File: config.mk
export PLATFORM = ihp-sg13g2
export DESIGN_NAME = pwm_multi_channel
export DESIGN_NICKNAME = d
export VERILOG_FILES = /design/src/rtl/pwm_multi_channel.sv
export SDC_FILE = /design/constraint.sdc
export NUM_CORES = 1
export LEC_CHECK = 0
export ABC_AREA = 1
export BUFFER_PORTS_ARGS = -buffer_cell sg13g2_buf_2
export CAP_MARGIN = 5
export CORE_MARGIN = 24
export CORE_UTILIZATION = 30
export DETAILED_ROUTE_END_ITERATION = 7
export SYNTH_ARGS = -nofsm -noshare
export SYNTH_HDL_FRONTEND = slang
export SYNTH_SLANG_ARGS = --single-unit
File: constraint.sdc
create_clock -name clk -period 5 [get_ports clk]
set_input_delay 1 -clock clk [delete_from_list [all_inputs] [get_ports clk]]
set_output_delay 1 -clock clk [all_outputs]
set_load 0.005 [all_outputs]
File: src/rtl/pwm_multi_channel.sv
// Multi-channel PWM: shared prescaler and period counter, double-buffered duty per channel.
// Optional centre-aligned counting enabled by defining PWM_CENTER_ALIGNED_EN.
module pwm_multi_channel #(
  parameter int unsigned CHANNELS = 4,
  parameter int unsigned WIDTH    = 8,
  parameter int unsigned SPEED_W  = 3,
  localparam int unsigned AddrW   = (CHANNELS > 1) ? $clog2(CHANNELS) : 1
) (
  input  logic                clk,
  input  logic                rst,
  input  logic                enable,
  input  logic [SPEED_W-1:0]  speed,
  input  logic                wr_en,
  input  logic [AddrW-1:0]    wr_addr,
  input  logic [WIDTH-1:0]    wr_data,
`ifdef PWM_CENTER_ALIGNED_EN
  input  logic                center,
`endif
  output logic [CHANNELS-1:0] pwm,
  output logic                period_end
);

  localparam int unsigned PrescW = (1 << SPEED_W) - 1;
  localparam logic [WIDTH-1:0] CntMax = '1;

  logic [PrescW-1:0]   presc_q, presc_d;
  logic [WIDTH-1:0]    cnt_q, cnt_d;
  logic [SPEED_W-1:0]  speed_act_q, speed_act_d;
  logic [WIDTH-1:0]    shadow_q [CHANNELS];
  logic [WIDTH-1:0]    shadow_d [CHANNELS];
  logic [WIDTH-1:0]    duty_q [CHANNELS];
  logic [WIDTH-1:0]    duty_d [CHANNELS];
  logic [CHANNELS-1:0] pwm_q, pwm_d;
  logic                period_end_q, period_end_d;
  logic [PrescW-1:0]   presc_lim;
  logic                tick;
  logic                wrap;
`ifdef PWM_CENTER_ALIGNED_EN
  logic                dir_down_q, dir_down_d;
  logic                center_act_q, center_act_d;
`endif

  // Low speed_act bits set: 2^speed_act - 1 without an extra carry bit.
  assign presc_lim = ~({PrescW{1'b1}} << speed_act_q);
  assign tick      = (presc_q == presc_lim);

  always_comb begin
    presc_d      = presc_q;
    cnt_d        = cnt_q;
    speed_act_d  = speed_act_q;
    shadow_d     = shadow_q;
    duty_d       = duty_q;
    pwm_d        = '0;
    wrap         = 1'b0;
    period_end_d = 1'b0;
`ifdef PWM_CENTER_ALIGNED_EN
    dir_down_d   = dir_down_q;
    center_act_d = center_act_q;
`endif

    // Out-of-range addresses match no channel and are dropped.
    for (int i = 0; i < CHANNELS; i++) begin
      if (wr_en && (wr_addr == AddrW'(i))) shadow_d[i] = wr_data;
    end

    if (!enable) begin
      presc_d     = '0;
      cnt_d       = '0;
      speed_act_d = speed;
      duty_d      = shadow_q;
`ifdef PWM_CENTER_ALIGNED_EN
      center_act_d = center;
      dir_down_d   = 1'b0;
`endif
    end else begin
      for (int i = 0; i < CHANNELS; i++) begin
`ifdef PWM_CENTER_ALIGNED_EN
        // Inclusive compare on the way down gives 2*duty high ticks around cnt=0.
        pwm_d[i] = dir_down_q ? (cnt_q <= duty_q[i]) : (cnt_q < duty_q[i]);
`else
        pwm_d[i] = (cnt_q < duty_q[i]);
`endif
      end
      if (tick) begin
        presc_d = '0;
`ifdef PWM_CENTER_ALIGNED_EN
        if (center_act_q && dir_down_q) begin
          cnt_d = cnt_q - 1'b1;
          wrap  = (cnt_q == WIDTH'(1));
        end else if (center_act_q && (cnt_q == CntMax)) begin
          cnt_d      = cnt_q - 1'b1;
          dir_down_d = 1'b1;
        end else begin
          cnt_d = cnt_q + 1'b1;
          wrap  = !center_act_q && (cnt_q == CntMax);
        end
`else
        cnt_d = cnt_q + 1'b1;
        wrap  = (cnt_q == CntMax);
`endif
        if (wrap) begin
          duty_d      = shadow_q;
          speed_act_d = speed;
`ifdef PWM_CENTER_ALIGNED_EN
          center_act_d = center;
          dir_down_d   = 1'b0;
`endif
        end
      end else begin
        presc_d = presc_q + 1'b1;
      end
    end
    period_end_d = wrap;
  end

  always_ff @(posedge clk or posedge rst) begin
    if (rst) begin
      presc_q      <= '0;
      cnt_q        <= '0;
      speed_act_q  <= '0;
      shadow_q     <= '{default: '0};
      duty_q       <= '{default: '0};
      pwm_q        <= '0;
      period_end_q <= 1'b0;
`ifdef PWM_CENTER_ALIGNED_EN
      dir_down_q   <= 1'b0;
      center_act_q <= 1'b0;
`endif
    end else begin
      presc_q      <= presc_d;
      cnt_q        <= cnt_d;
      speed_act_q  <= speed_act_d;
      shadow_q     <= shadow_d;
      duty_q       <= duty_d;
      pwm_q        <= pwm_d;
      period_end_q <= period_end_d;
`ifdef PWM_CENTER_ALIGNED_EN
      dir_down_q   <= dir_down_d;
      center_act_q <= center_act_d;
`endif
    end
  end

  assign pwm        = pwm_q;
  assign period_end = period_end_q;

endmodule

======== Word level (Yosys, flattened, before mapping) ========
Cells that the tools add are included.
word-level totals
  register bits ........................... 87
  input port bits ......................... 17
  output and inout bits ................... 5
  word-level logic and storage cells ...... 47
cells by class
  add/sub/neg operators ................... 2
  $lt $le $gt $ge ......................... 4
  equal/unequal tests ..................... 7
  shift operators ......................... 1
  mux-type cells .......................... 13
  bitwise logic cells ..................... 1
  reductions and logical operators ........ 6
operator list
  cell                                                                      number
  32-bit two-way mux                                                        3
  8-bit < comparator                                                        4
  8-bit two-way mux                                                         2
  7-bit two-way mux                                                         2
  3-bit two-way mux                                                         3
  8-bit by 1-bit adder with 8-bit output (second input constant)            1
  8-bit equality test (second input constant)                               1
  7-bit by 1-bit adder with 7-bit output (second input constant)            1
  7-bit equality test                                                       1
  7-bit inverter                                                            1
  7-bit by 3-bit left shift with 7-bit output (first input constant)        1
  2-bit equality test (second input constant)                               2
  1-bit logical AND                                                         4
  4-bit two-way mux                                                         1
  2-bit by 1-bit inequality test with 1-bit output (second input constant)  2
  2-bit by 1-bit equality test with 1-bit output (second input constant)    1
  2-bit logical NOT                                                         1
  1-bit two-way mux                                                         2
  2-bit AND reduction                                                       1

======== Longest topological paths before layout ========
Gate-level depths: netlist (run 1).
  depth after elaboration ................. 5
  depth in mapped cells ................... 12
  depth with buffers taken out ............ 11

======== Least setup slack after synthesis (run 1) ========
OpenSTA, ideal clock, no wires.
  kind .................................... input port to flip-flop
  from .................................... input enable
  to ...................................... register cnt_q[1]
  library setup time ...................... 128 ps
  data arrival time ....................... 1,684 ps
  required time ........................... 4,872 ps
  slack ................................... 3,188 ps
  stages on the path ...................... 6
  path buffers ............................ 2
  path through ............................ buf_1 > inv_1 > nor2_1 > buf_1 > nand2_1 > o21ai_1
on the way
  longest elaborated chain between the ends .. 1
  elaborated cells on any way between the ends .. 2
  those cells by class .................... eq/ne (1); mux (1)
ends and longest elaborated chain
  element                                                                                          line  source
  start, declared                                                                                  11    input logic enable,
  2-bit by 1-bit inequality test with 1-bit output (no line) or 8-bit two-way mux (tied branches)  n/a
  end signal, assigned                                                                             131   cnt_q <= cnt_d;
  end, declared                                                                                    27    logic [WIDTH-1:0] cnt_q, cnt_d;
Parallel ways exist; a longest one is shown, timed or not.
A chain may end at the register's enable or synchronous reset.

======== Worst setup path in the final report (run 1) ========
  from .................................... register presc_q[1]
  to ...................................... register duty_q[16] (netlist name)
on the way
  longest elaborated chain between the ends .. 3
ends and longest elaborated chain
  element                                                     line  source
  start, declared                                             26    logic [PrescW-1:0] presc_q, presc_d;
  start signal, assigned                                      130   presc_q <= presc_d;
  7-bit equality test                                         45    assign tick = (presc_q == presc_lim);
  2-bit by 1-bit inequality test with 1-bit output (no line)  n/a
  2-bit AND reduction (no line)                               n/a
  end signal, assigned                                        134   duty_q <= duty_d;
  end, declared                                               31    logic [WIDTH-1:0] duty_q [CHANNELS];
No other way between the ends.

==> flow_metrics.tcl, run 1 <==
set metrics [dict create \
    status "finished with violations" \
    violations "max-fanout violations" \
    root_buffer "buf_8" \
    grt_overflow_total 0 \
    hp-class "reg2reg" \
    synth.area.mux_share_pct 0 \
    period_share_pct 39.60 \
    drv_fanout 1 \
    min_period_ns 1.980 \
    critPathKind "reg2reg" \
    post-cts-setup-buffers 0 \
    timing.setup.tns_ns 0 \
    antenna_found_initial 0 \
    vdd_ir_drop_max_v 0.006759 \
    grt_pass1_vias 3350 \
    power.leakage_nw 1036 \
    whs_ns 0.2871 \
    syn_area_per_cell_sq_um 15.73 \
    r2r_end "duty_q[16]$_DFFE_PP0P_" \
    via_per_inst 5.953 \
    pwr_density_cell_mw_per_mm2 230.4 \
    dp_hpwl_um 9803 \
    cts_resized 0 \
    reg2reg_slack_ns 3.02 \
    synth_comb_area_leader "simple AND/OR/NAND/NOR gates" \
    cts_max_level 4 \
    tightest_slew_ns 0.2897 \
    fp.dieH_um 206.3 \
    dr.pass1.iters 4 \
    fin_nets 558 \
    layout-drive-gt1-share_pct 13.14 \
    final_util_pct 35.18 \
    total_power_w 0.001984 \
    drc 0 \
    rsz0062_at_grt "no" \
    place_ws_ns 2.714 \
    worst_setup_path_end_kind "flip-flop" \
    start_util_pct 30.71 \
    yosys_warnings 1 \
    maxCapViolations 0 \
    worstPathMaxFanout 8 \
    insertion_delay_ns 0.29 \
    syn_nets 495 \
    synth_compound_area_share_pct 10.18 \
    grt_max_degree 17 \
    rr_startpoint "presc_q[1]$_DFF_PP0_" \
    io_pins 22 \
    dieArea_sq_mm 0.04256 \
    cts.sinks 87 \
    diodes 0 \
    die_w_um 206.3 \
    fin_ws_ns 3.020 \
    whs_path_depth 1 \
    grt_pass1_wl_um 20830 \
    slew_headroom_pct 88.44 \
    whs_endpoint "presc_q[0]$_DFF_PP0_" \
    clockBufferDepth 2 \
    port_buffers 21 \
    place.gp.congestion 0.4788 \
    skew_ns 0.004133 \
    crit_path_start_kind "flip-flop" \
    rows 41 \
    final_hold_viol_count 0 \
    crit_required_ns 5.17 \
    wl_per_cell_um 23.26 \
    worstRegToRegCells 13 \
    track_usage_pct 4.214 \
    hp-start "presc_q[0]$_DFF_PP0_" \
    first_iter_violations 127 \
    syn_area_sq_mm 0.007517 \
    fmax_mhz 505.0 \
    numCtsBuffers 17 \
    path_clk_slew_ns 0.03 \
    synth-simple-area-share_pct 27.04 \
    area_delta_synth_final_pct 14.55 \
    arrival_ns 2.15 \
    final_max_slew_viol_count 0 \
    syn_inst 478 \
    holdBufCountCts 0 \
    cts_tree "done" \
    via_count 3262 \
    ant_nets 0 \
    synth-seq-cells 87 \
    yosys.cell_types.count 20 \
    setup_viol 0 \
    core_area_sq_mm 0.02447 \
    wirelength_um 12750 \
    nWellTaps 0 \
    synth-seq-area-share_pct 56.70 \
    synthXorXnorAreaFrac_pct 0.3862 \
]
-- metrics by stage --
step	std cells	instance area, sq um
floorplan	478	7517
global placement	522	7813
detailed placement	522	7813
CTS	548	8611
global route	548	8611
finish	548	8611
-- layout by cell type (no fill, tap or decap) --
| cell | count |
|---|---|
| nor2_2 | 2 |
| inv_1 | 51 |
| buf_16 | 16 |
| nor2_1 | 26 |
| buf_8 | 1 |
| nand2_2 | 32 |
| nand4_1 | 1 |
| a21oi_1 | 10 |
| nand2b_1 | 8 |
| dfrbpq_1 | 87 |
| o21ai_1 | 54 |
| nor2b_1 | 3 |
| nor3_1 | 8 |
| nand3_1 | 43 |
| xor2_1 | 1 |
| nand2_1 | 124 |
| buf_2 | 21 |
| a22oi_1 | 17 |
| buf_1 | 42 |
| xnor2_1 | 1 |
-- cell type report --
class	count	area, sq um
inverter	42	228.6
clock buffer	17	749.3
timing repair buffer	63	495.3
clock inverter	9	48.99
sequential	87	4262
multi-input combinational	330	2827
fill	1573	15860
-- how the worst max path moves through the flow --
stage / from / to / slack (ns) / depth (start not counted)
2_1_floorplan: rst / cnt_q[0]$_DFFE_PP0P_ / 2.29 / 1
3_3_place_gp: rst / presc_q[1]$_DFF_PP0_ / 2.76 / 6
3_5_place_dp: rst / presc_q[1]$_DFF_PP0_ / 2.71 / 6
4_1_cts: presc_q[1]$_DFF_PP0_ / duty_q[0]$_DFFE_PP0P_ / 2.98 / 13
5_1_grt: cnt_q[2]$_DFFE_PP0P_ / duty_q[0]$_DFFE_PP0P_ / 2.75 / 12
6_report: presc_q[1]$_DFF_PP0_ / duty_q[16]$_DFFE_PP0P_ / 3.02 / 13
-- where the power goes --
part,switching [W],internal [W]
Clock,0.000222,0.000483
Combinational,0.0000972,0.0000686
Sequential,0.0000482,0.00106
Total,0.000367,0.00162
-- Yosys cell counts --
cell type    n  area share, %
nand2_1    124             12
dfrbpq_1    87             57
o21ai_1     54            6.5
nand3_1     43            5.2
inv_1       42            3.0
nand2_2     32            4.6
nor2_1      26            2.5
a22oi_1     17            2.5
buf_1       12            1.2
a21oi_1     10            1.2
nand2b_1     8           0.97
nor3_1       8           0.97
buf_2        3           0.36
buf_8        3           0.94
nor2b_1      3           0.36
nor2_2       2           0.29
buf_4        1           0.19
nand4_1      1           0.14
xnor2_1      1           0.19
xor2_1       1           0.19
-- logic make-up (layout without fill, tap and decap cells) --
| kind of cell | Yosys count | after routing |
|---|---|---|
| and+or+nand+nor | 247 | 247 |
| buffers and inverters | 61 | 131 |
| DFF | 87 | 87 |
| AOI/OAI and AO/OA | 81 | 81 |
| xor gates and xnor gates | 2 | 2 |
-- sequential cells by signal, summed over array words and instances, names as in the netlist --
| register | cells |
|---|---|
| cnt_q | 8 |
| speed_act_q | 3 |
| duty_q | 32 |
| presc_q | 7 |
| period_end | 1 |
| shadow_q | 32 |
| pwm | 4 |
-- worst max-delay path, cell delays in order, from the launching register on --
cell and delay, ns:
dfrbpq_1 0.21, nand2_1 0.08, nor2b_1 0.11, nand2_1 0.12
o21ai_1 0.11, nand2_1 0.06, nor2_1 0.13, nand2b_1 0.18
nand2_2 0.13, buf_1 0.17, buf_1 0.19, buf_1 0.25
nand2_2 0.08, nand2_1 0.04
-- layer usage --
layer   vias up  global-route usage (%)  wire length (um)
Metal5        -                       0                 0
Metal4        0                       0               265
Metal3       56                   6.729              5623
Metal2     1445                   10.53              6857
Metal1     1761                       -                 -
Power figures use the tool's default switching activity.
==> run 2: changes to the inputs <==
--- a/config.mk
+++ b/config.mk
@@ -5,7 +5,7 @@
 export SDC_FILE = /design/constraint.sdc
 export NUM_CORES = 1
 export LEC_CHECK = 0
-export ABC_AREA = 1
+export ABC_AREA = 0
 export BUFFER_PORTS_ARGS = -buffer_cell sg13g2_buf_2
 export CAP_MARGIN = 5
 export CORE_MARGIN = 24
==> constraint.sdc (replaced) <==
create_clock -name clk -period 1.8 [get_ports clk]
set_input_delay 0.36 -clock clk [delete_from_list [all_inputs] [get_ports clk]]
set_output_delay 0.36 -clock clk [all_outputs]
set_load 0.005 [all_outputs]
==> run 2 against run 1 <==
- the flow still finishes with violations (max-fanout violations)
- clock power grew to 2.8 times the previous value
- sequential share of layout area is 6.2 points lower
- sequential cell count stayed put
- clock-buffer cell count stayed put
- worst hold slack worse by 0.016 ns
- largest cell class unchanged
==> flow_metrics.tcl, run 2 <==
set metrics [dict create \
    drc 0 \
    synth_top_cell_by_area "dfrbpq_1" \
    cts.sinks 87 \
    grt_pass1_wl_um 27030 \
    critical-path-top-delay-family "simple AND/OR/NAND/NOR gates" \
    fin_nets 607 \
    status "finished with violations" \
    critPathKind "reg2reg" \
    layout_commonest_cell "dfrbpq_1" \
    diodes 0 \
    yosys_warnings 1 \
    slowest_delay_ns 0.23 \
    timing.setup.tns_ns 0 \
    routed-wl-metal4_um 431 \
    rows 45 \
    area_delta_synth_final_pct 6.857 \
    min_period_ns 1.566 \
    root_buffer "buf_8" \
    vdd_ir_drop_max_v 0.01037 \
    synth_comb_area_leader "simple AND/OR/NAND/NOR gates" \
    wirelength_um 16980 \
    synthXorXnorAreaFrac_pct 0.9460 \
    grt_overflow_total 0 \
    core_area_sq_mm 0.02972 \
    maxCapViolations 0 \
    ys_top_cells_by_count "dfrbpq_1 (87), o21ai_1 (51), nand3_1 (49), a22oi_1 (43), nand4_1 (41)" \
    final_max_slew_viol_count 0 \
    worstPathMaxFanout 8 \
    syn_nets 546 \
    final_hold_viol_count 0 \
    startpoint "cnt_q[1]$_DFFE_PP0P_" \
    place.gp.congestion 0.4654 \
    first_iter_violations 296 \
    slew_headroom_pct 86.73 \
    synth-simple-area-share_pct 21.30 \
    dp_hpwl_um 13160 \
    power.leakage_nw 1298 \
    cts_max_level 4 \
    insertion_delay_ns 0.30 \
    final_cell_mix "dfrbpq_1 (87), buf_1 (65), o21ai_1 (51)" \
    tightest_slew_ns 0.3327 \
    postLayoutCellArea_sq_mm 0.009839 \
    hp-class "in2reg" \
    dieArea_sq_mm 0.04982 \
    grt_pass1_vias 4158 \
    crit_required_ns 1.98 \
    port_buffers 21 \
    worst_setup_path_end_kind "flip-flop" \
    post-cts-setup-buffers 0 \
    holdBufCountCts 0 \
    layout-drive-gt1-share_pct 8.710 \
    clockBufferDepth 2 \
    yosys.area.top_type_share_pct 46.29 \
    wl_per_cell_um 28.44 \
    skew_ns 0.01253 \
    reg2reg_slack_ns 0.23 \
    nWellTaps 0 \
    start_util_pct 30.98 \
    place_ws_ns 0.2779 \
    arrival_ns 1.75 \
    setup_viol 0 \
    numCtsBuffers 17 \
    fin_ws_ns 0.2339 \
    synth-seq-area-share_pct 46.29 \
    io_pins 22 \
    synth.most_common_cell "dfrbpq_1" \
    cp_cell_sequence "nand3_1 -> nor2_2 -> nand4_1 -> nor2_1 -> buf_2 -> buf_1 -> nand4_1 -> nand3_1" \
    die_w_um 223.2 \
    synth.area.mux_share_pct 7.686 \
    synth-seq-cells 87 \
    drt-metal2-wl_um 8271 \
    crit_cells 8 \
    crit_path_start_kind "flip-flop" \
    rsz0062_at_grt "no" \
    path_clk_slew_ns 0.03 \
    dr.pass1.iters 4 \
    pwr_density_cell_mw_per_mm2 598.1 \
    slowest_stage "dfrbpq_1" \
    dpl_cell_area_sq_mm 0.009041 \
    fp.dieH_um 223.2 \
    grt_max_degree 17 \
    reg.largest.list "duty_q (32), shadow_q (32), cnt_q (8)" \
    syn_area_sq_mm 0.009208 \
    track_usage_pct 4.788 \
    syn_area_per_cell_sq_um 17.41 \
    via_count 4048 \
    drv_fanout 1 \
    ant_nets 0 \
    cts_tree "done" \
    crit_end "duty_q[13]$_DFFE_PP0P_" \
    wl_metal3_um 8259 \
    antenna_found_initial 0 \
    r2r_end "duty_q[13]$_DFFE_PP0P_" \
    path_buf_inv 2 \
    cts_resized 0 \
    yosys.cell_types.count 31 \
    synth_ff_type "dfrbpq_1" \
    rr_startpoint "cnt_q[1]$_DFFE_PP0P_" \
    syn_inst 529 \
    via_per_inst 6.781 \
    violations "max-fanout violations" \
    worstRegToRegCells 8 \
    synth_compound_area_share_pct 11.83 \
    period_share_pct 87.01 \
    synth_area_leaders "dfrbpq_1 (46%), mux2_1 (7.7%), buf_8 (6.7%)" \
    fmax_mhz 638.5 \
]
## run 2: changes by cell type after synthesis, moves of 22 or more
cell,change
nand2_1,-115
inv_1,-22
nand2_2,-32
buf_8,+23
mux2_1,+39
a22oi_1,+26
and2_1,+27
nand4_1,+40
## run 2: worst reg2reg max path: cells and delay by family (launching register included)
kind	cells	stage delay, ns
and+or+nand+nor	6	0.84
buffers and inverters	2	0.38
DFF	1	0.23
## run 2: power breakdown
part / switching (W) / internal, W
Combinational: 0.000415 / 0.000345
Sequential: 0.000166 / 0.00300
Clock: 0.000617 / 0.00134
## run 2: kinds of logic (layout without fill, tap and decap cells)
group,after synthesis,count (layout)
simple gates,214,214
mux,39,39
xor+xnor,6,6
compound gates,108,108
buf+inv,75,143
flops,87,87
## run 2: area by class of cell
type / instances / area [sq um]
repair buffers: 97 / 821.9
clock buffers: 17 / 749.3
multi-input cells: 367 / 3847
flip-flops and latches: 87 / 4262
fillers: 1920 / 19880
clock inverters: 9 / 48.99
inverters: 20 / 110.7
## run 2: worst min path at each step
stage	start	end	slack [ns]	depth (start not counted)
finish	speed[2]	speed_act_q[2]$_DFFE_PP0P_	0.27	3
detailed placement	duty_q[14]$_DFFE_PP0P_	pwm[2]$_DFF_PP0_	0.32	2
CTS	wr_data[2]	shadow_q[18]$_DFFE_PP0P_	0.25	2
global route	wr_data[3]	shadow_q[19]$_DFFE_PP0P_	0.24	2
global placement	duty_q[15]$_DFFE_PP0P_	pwm[2]$_DFF_PP0_	0.32	2
floorplan	duty_q[15]$_DFFE_PP0P_	pwm[2]$_DFF_PP0_	0.28	2
## run 2: metrics by stage
stage	power [W]	hold WS, ns	utilization (%)	std cells
after floorplan	0.003775	0.2799	-	529
after global placement	0.003927	0.3161	30.42	571
after detailed placement	0.003936	0.3230	30.42	571
after CTS	0.005918	0.2519	33.11	597
after global routing	0.006116	0.2423	33.11	597
final	0.005885	0.2707	33.11	597
## run 2: layer usage
layer	share of wire, %	global-route usage (%)	up-vias
Metal1	-	-	2096
Metal2	49	10.81	1846
Metal3	49	8.489	102
Metal4	2.5	0.08052	4
Metal5	0.082	0	-
==> run 3: changes to the inputs <==
--- a/config.mk
+++ b/config.mk
@@ -9,8 +9,9 @@
 export BUFFER_PORTS_ARGS = -buffer_cell sg13g2_buf_2
 export CAP_MARGIN = 5
 export CORE_MARGIN = 24
-export CORE_UTILIZATION = 30
+export CORE_UTILIZATION = 45
 export DETAILED_ROUTE_END_ITERATION = 7
+export PLACE_DENSITY = 0.65
 export SYNTH_ARGS = -nofsm -noshare
 export SYNTH_HDL_FRONTEND = slang
 export SYNTH_SLANG_ARGS = --single-unit
==> run 3 against run 2 <==
- combinational power fell by 2%
- largest power group unchanged
- register-to-register slack got worse by 0.04 ns
- routed wire length fell by 2.6%
- global-route usage rose by 1.6 points
- total power fell by 0.32%
- non-clock buffer count rose by 3
- the run still ends with max-fanout violations unresolved
- sequential cell count did not move
- design area fell by 0.30%
- sequential power barely moved
- sequential share of layout area rose by 0.13 points
==> flow_metrics.tcl, run 3 (synthesized netlist as in run 2, its figures left out) <==
set metrics [dict create \
    insertion_delay_ns 0.30 \
    cts_tree "done" \
    grt_max_degree 17 \
    slowest_stage "nand3_1" \
    cp_cell_sequence "nor2b_1 -> nor3_1 -> o21ai_1 -> nand3_1 -> buf_4 -> buf_1 -> nand4_1 -> nand3_1" \
    start_util_pct 46.03 \
    dr.pass1.iters 4 \
    core_area_sq_mm 0.02001 \
    rows 37 \
    place.gp.congestion 0.4854 \
    port_buffers 21 \
    r2r_end "duty_q[9]$_DFFE_PP0P_" \
    worstRegToRegCells 8 \
    fp.dieH_um 191.0 \
    ant_nets 0 \
    total_power_w 0.005867 \
    whs_ns 0.2736 \
    dieArea_sq_mm 0.03650 \
    crit_required_ns 1.97 \
    hp-class "in2reg" \
    layout-drive-gt1-share_pct 8.500 \
    final_max_slew_viol_count 0 \
    skew_ns 0.007836 \
    clockBufferDepth 2 \
    dp_cells 574 \
    layout_commonest_cell "dfrbpq_1" \
    violations "max-fanout violations" \
    via_count 4160 \
    nWellTaps 0 \
    rsz0062_at_grt "no" \
    status "finished with violations" \
    worstPathMaxFanout 8 \
    die_w_um 191.0 \
    reg.largest.list "duty_q (32), shadow_q (32), cnt_q (8)" \
    fmax_mhz 623.6 \
    final_hold_viol_count 0 \
    antenna_found_initial 0 \
    tightest_slew_ns 0.5916 \
    startpoint "presc_q[4]$_DFF_PP0_" \
    fill_cells 1156 \
    fin_nets 610 \
    grt_pass1_vias 4199 \
    cts_max_level 4 \
    crit_path_start_kind "flip-flop" \
    first_iter_violations 321 \
    rr_startpoint "presc_q[4]$_DFF_PP0_" \
    grt_overflow_total 0 \
    path_clk_slew_ns 0.03 \
    slowest_delay_ns 0.39 \
    numCtsBuffers 17 \
    diodes 0 \
    wl_per_cell_um 27.56 \
    crit_top_cell "nand3_1" \
    holdBufCountCts 0 \
    slew_headroom_pct 76.41 \
    drc 0 \
    area_delta_synth_final_pct 6.542 \
    track_usage_pct 6.361 \
    period_share_pct 89.09 \
    critPathKind "reg2reg" \
    pwr_density_cell_mw_per_mm2 598.0 \
    power.leakage_nw 694.6 \
    timing.setup.tns_ns 0 \
    setup_viol 0 \
    final_cells 600 \
    final_cell_mix "dfrbpq_1 (87), buf_1 (69), o21ai_1 (51)" \
    final-seq-area_sq_mm 0.004262 \
    cts_resized 0 \
    drv_fanout 1 \
    root_buffer "buf_8" \
    min_period_ns 1.604 \
    dp_hpwl_um 12870 \
    crit_end "duty_q[9]$_DFFE_PP0P_" \
    multi_input_area_sq_mm 0.003847 \
    io_pins 22 \
    maxCapViolations 0 \
    worst_setup_path_end_kind "flip-flop" \
    via_per_inst 6.933 \
    wirelength_um 16530 \
    vdd_ir_drop_max_v 0.007946 \
    cts.sinks 87 \
    post-cts-setup-buffers 0 \
    reg2reg_slack_ns 0.20 \
    arrival_ns 1.77 \
    grt_pass1_wl_um 26820 \
]
## run 3: cell types whose count changed in the layout (fill, tap and decap cells not counted), sizes merged
cell	change
buf	+3
## run 3: area by class of cell
type                       count  share of cell area (%)
multi-input combinational    367                   39.21
sequential                    87                   43.44
clock inverter                 9                  0.4994
clock buffer                  17                   7.638
inverter                      20                   1.128
timing repair buffer         100                   8.082
## run 3: power breakdown
group          total, W  internal, W  switching, W
logic          0.000743     0.000326      0.000418
clock network   0.00196      0.00134      0.000611
registers       0.00317      0.00300      0.000170
total           0.00587      0.00467       0.00120
## run 3: how the worst min path moves through the flow
| stage | startpoint | to | slack, ns | depth (start not counted) |
|---|---|---|---|---|
| floorplan | duty_q[15]$_DFFE_PP0P_ | pwm[2]$_DFF_PP0_ | 0.28 | 2 |
| global placement | duty_q[14]$_DFFE_PP0P_ | pwm[2]$_DFF_PP0_ | 0.31 | 2 |
| detailed placement | presc_q[0]$_DFF_PP0_ | presc_q[0]$_DFF_PP0_ | 0.32 | 1 |
| CTS | wr_data[1] | shadow_q[25]$_DFFE_PP0P_ | 0.26 | 2 |
| global route | wr_data[1] | shadow_q[25]$_DFFE_PP0P_ | 0.24 | 2 |
| finish | wr_data[3] | shadow_q[27]$_DFFE_PP0P_ | 0.27 | 2 |
## run 3: metrics by stage
step	instance area [sq um]	utilization [%]	setup slack, ns
3_5_place_dp	9012	45.05	0.2461
4_1_cts	9810	49.04	0.2238
6_report	9810	49.04	0.1964
2_1_floorplan	9210	-	0.4735
5_1_grt	9810	49.04	0.07841
3_3_place_gp	9012	45.05	0.2514
## run 3: worst max-delay path, delay by kind of cell, from the launching register on
family          cells  cell delay [ns]
compound gates      1             0.13
flops               1             0.26
buf+inv             2             0.34
simple gates        5             0.74
## run 3: metal layers
layer   wire (um)  part of all wire [%]  up-vias  GRT usage [%]
Metal2       8087                    49     1953          14.85
Metal5          0                     0        -              0
Metal1          -                     -     2104              -
Metal4        521                   3.2        0         0.1350
Metal3       7925                    48      103          10.88
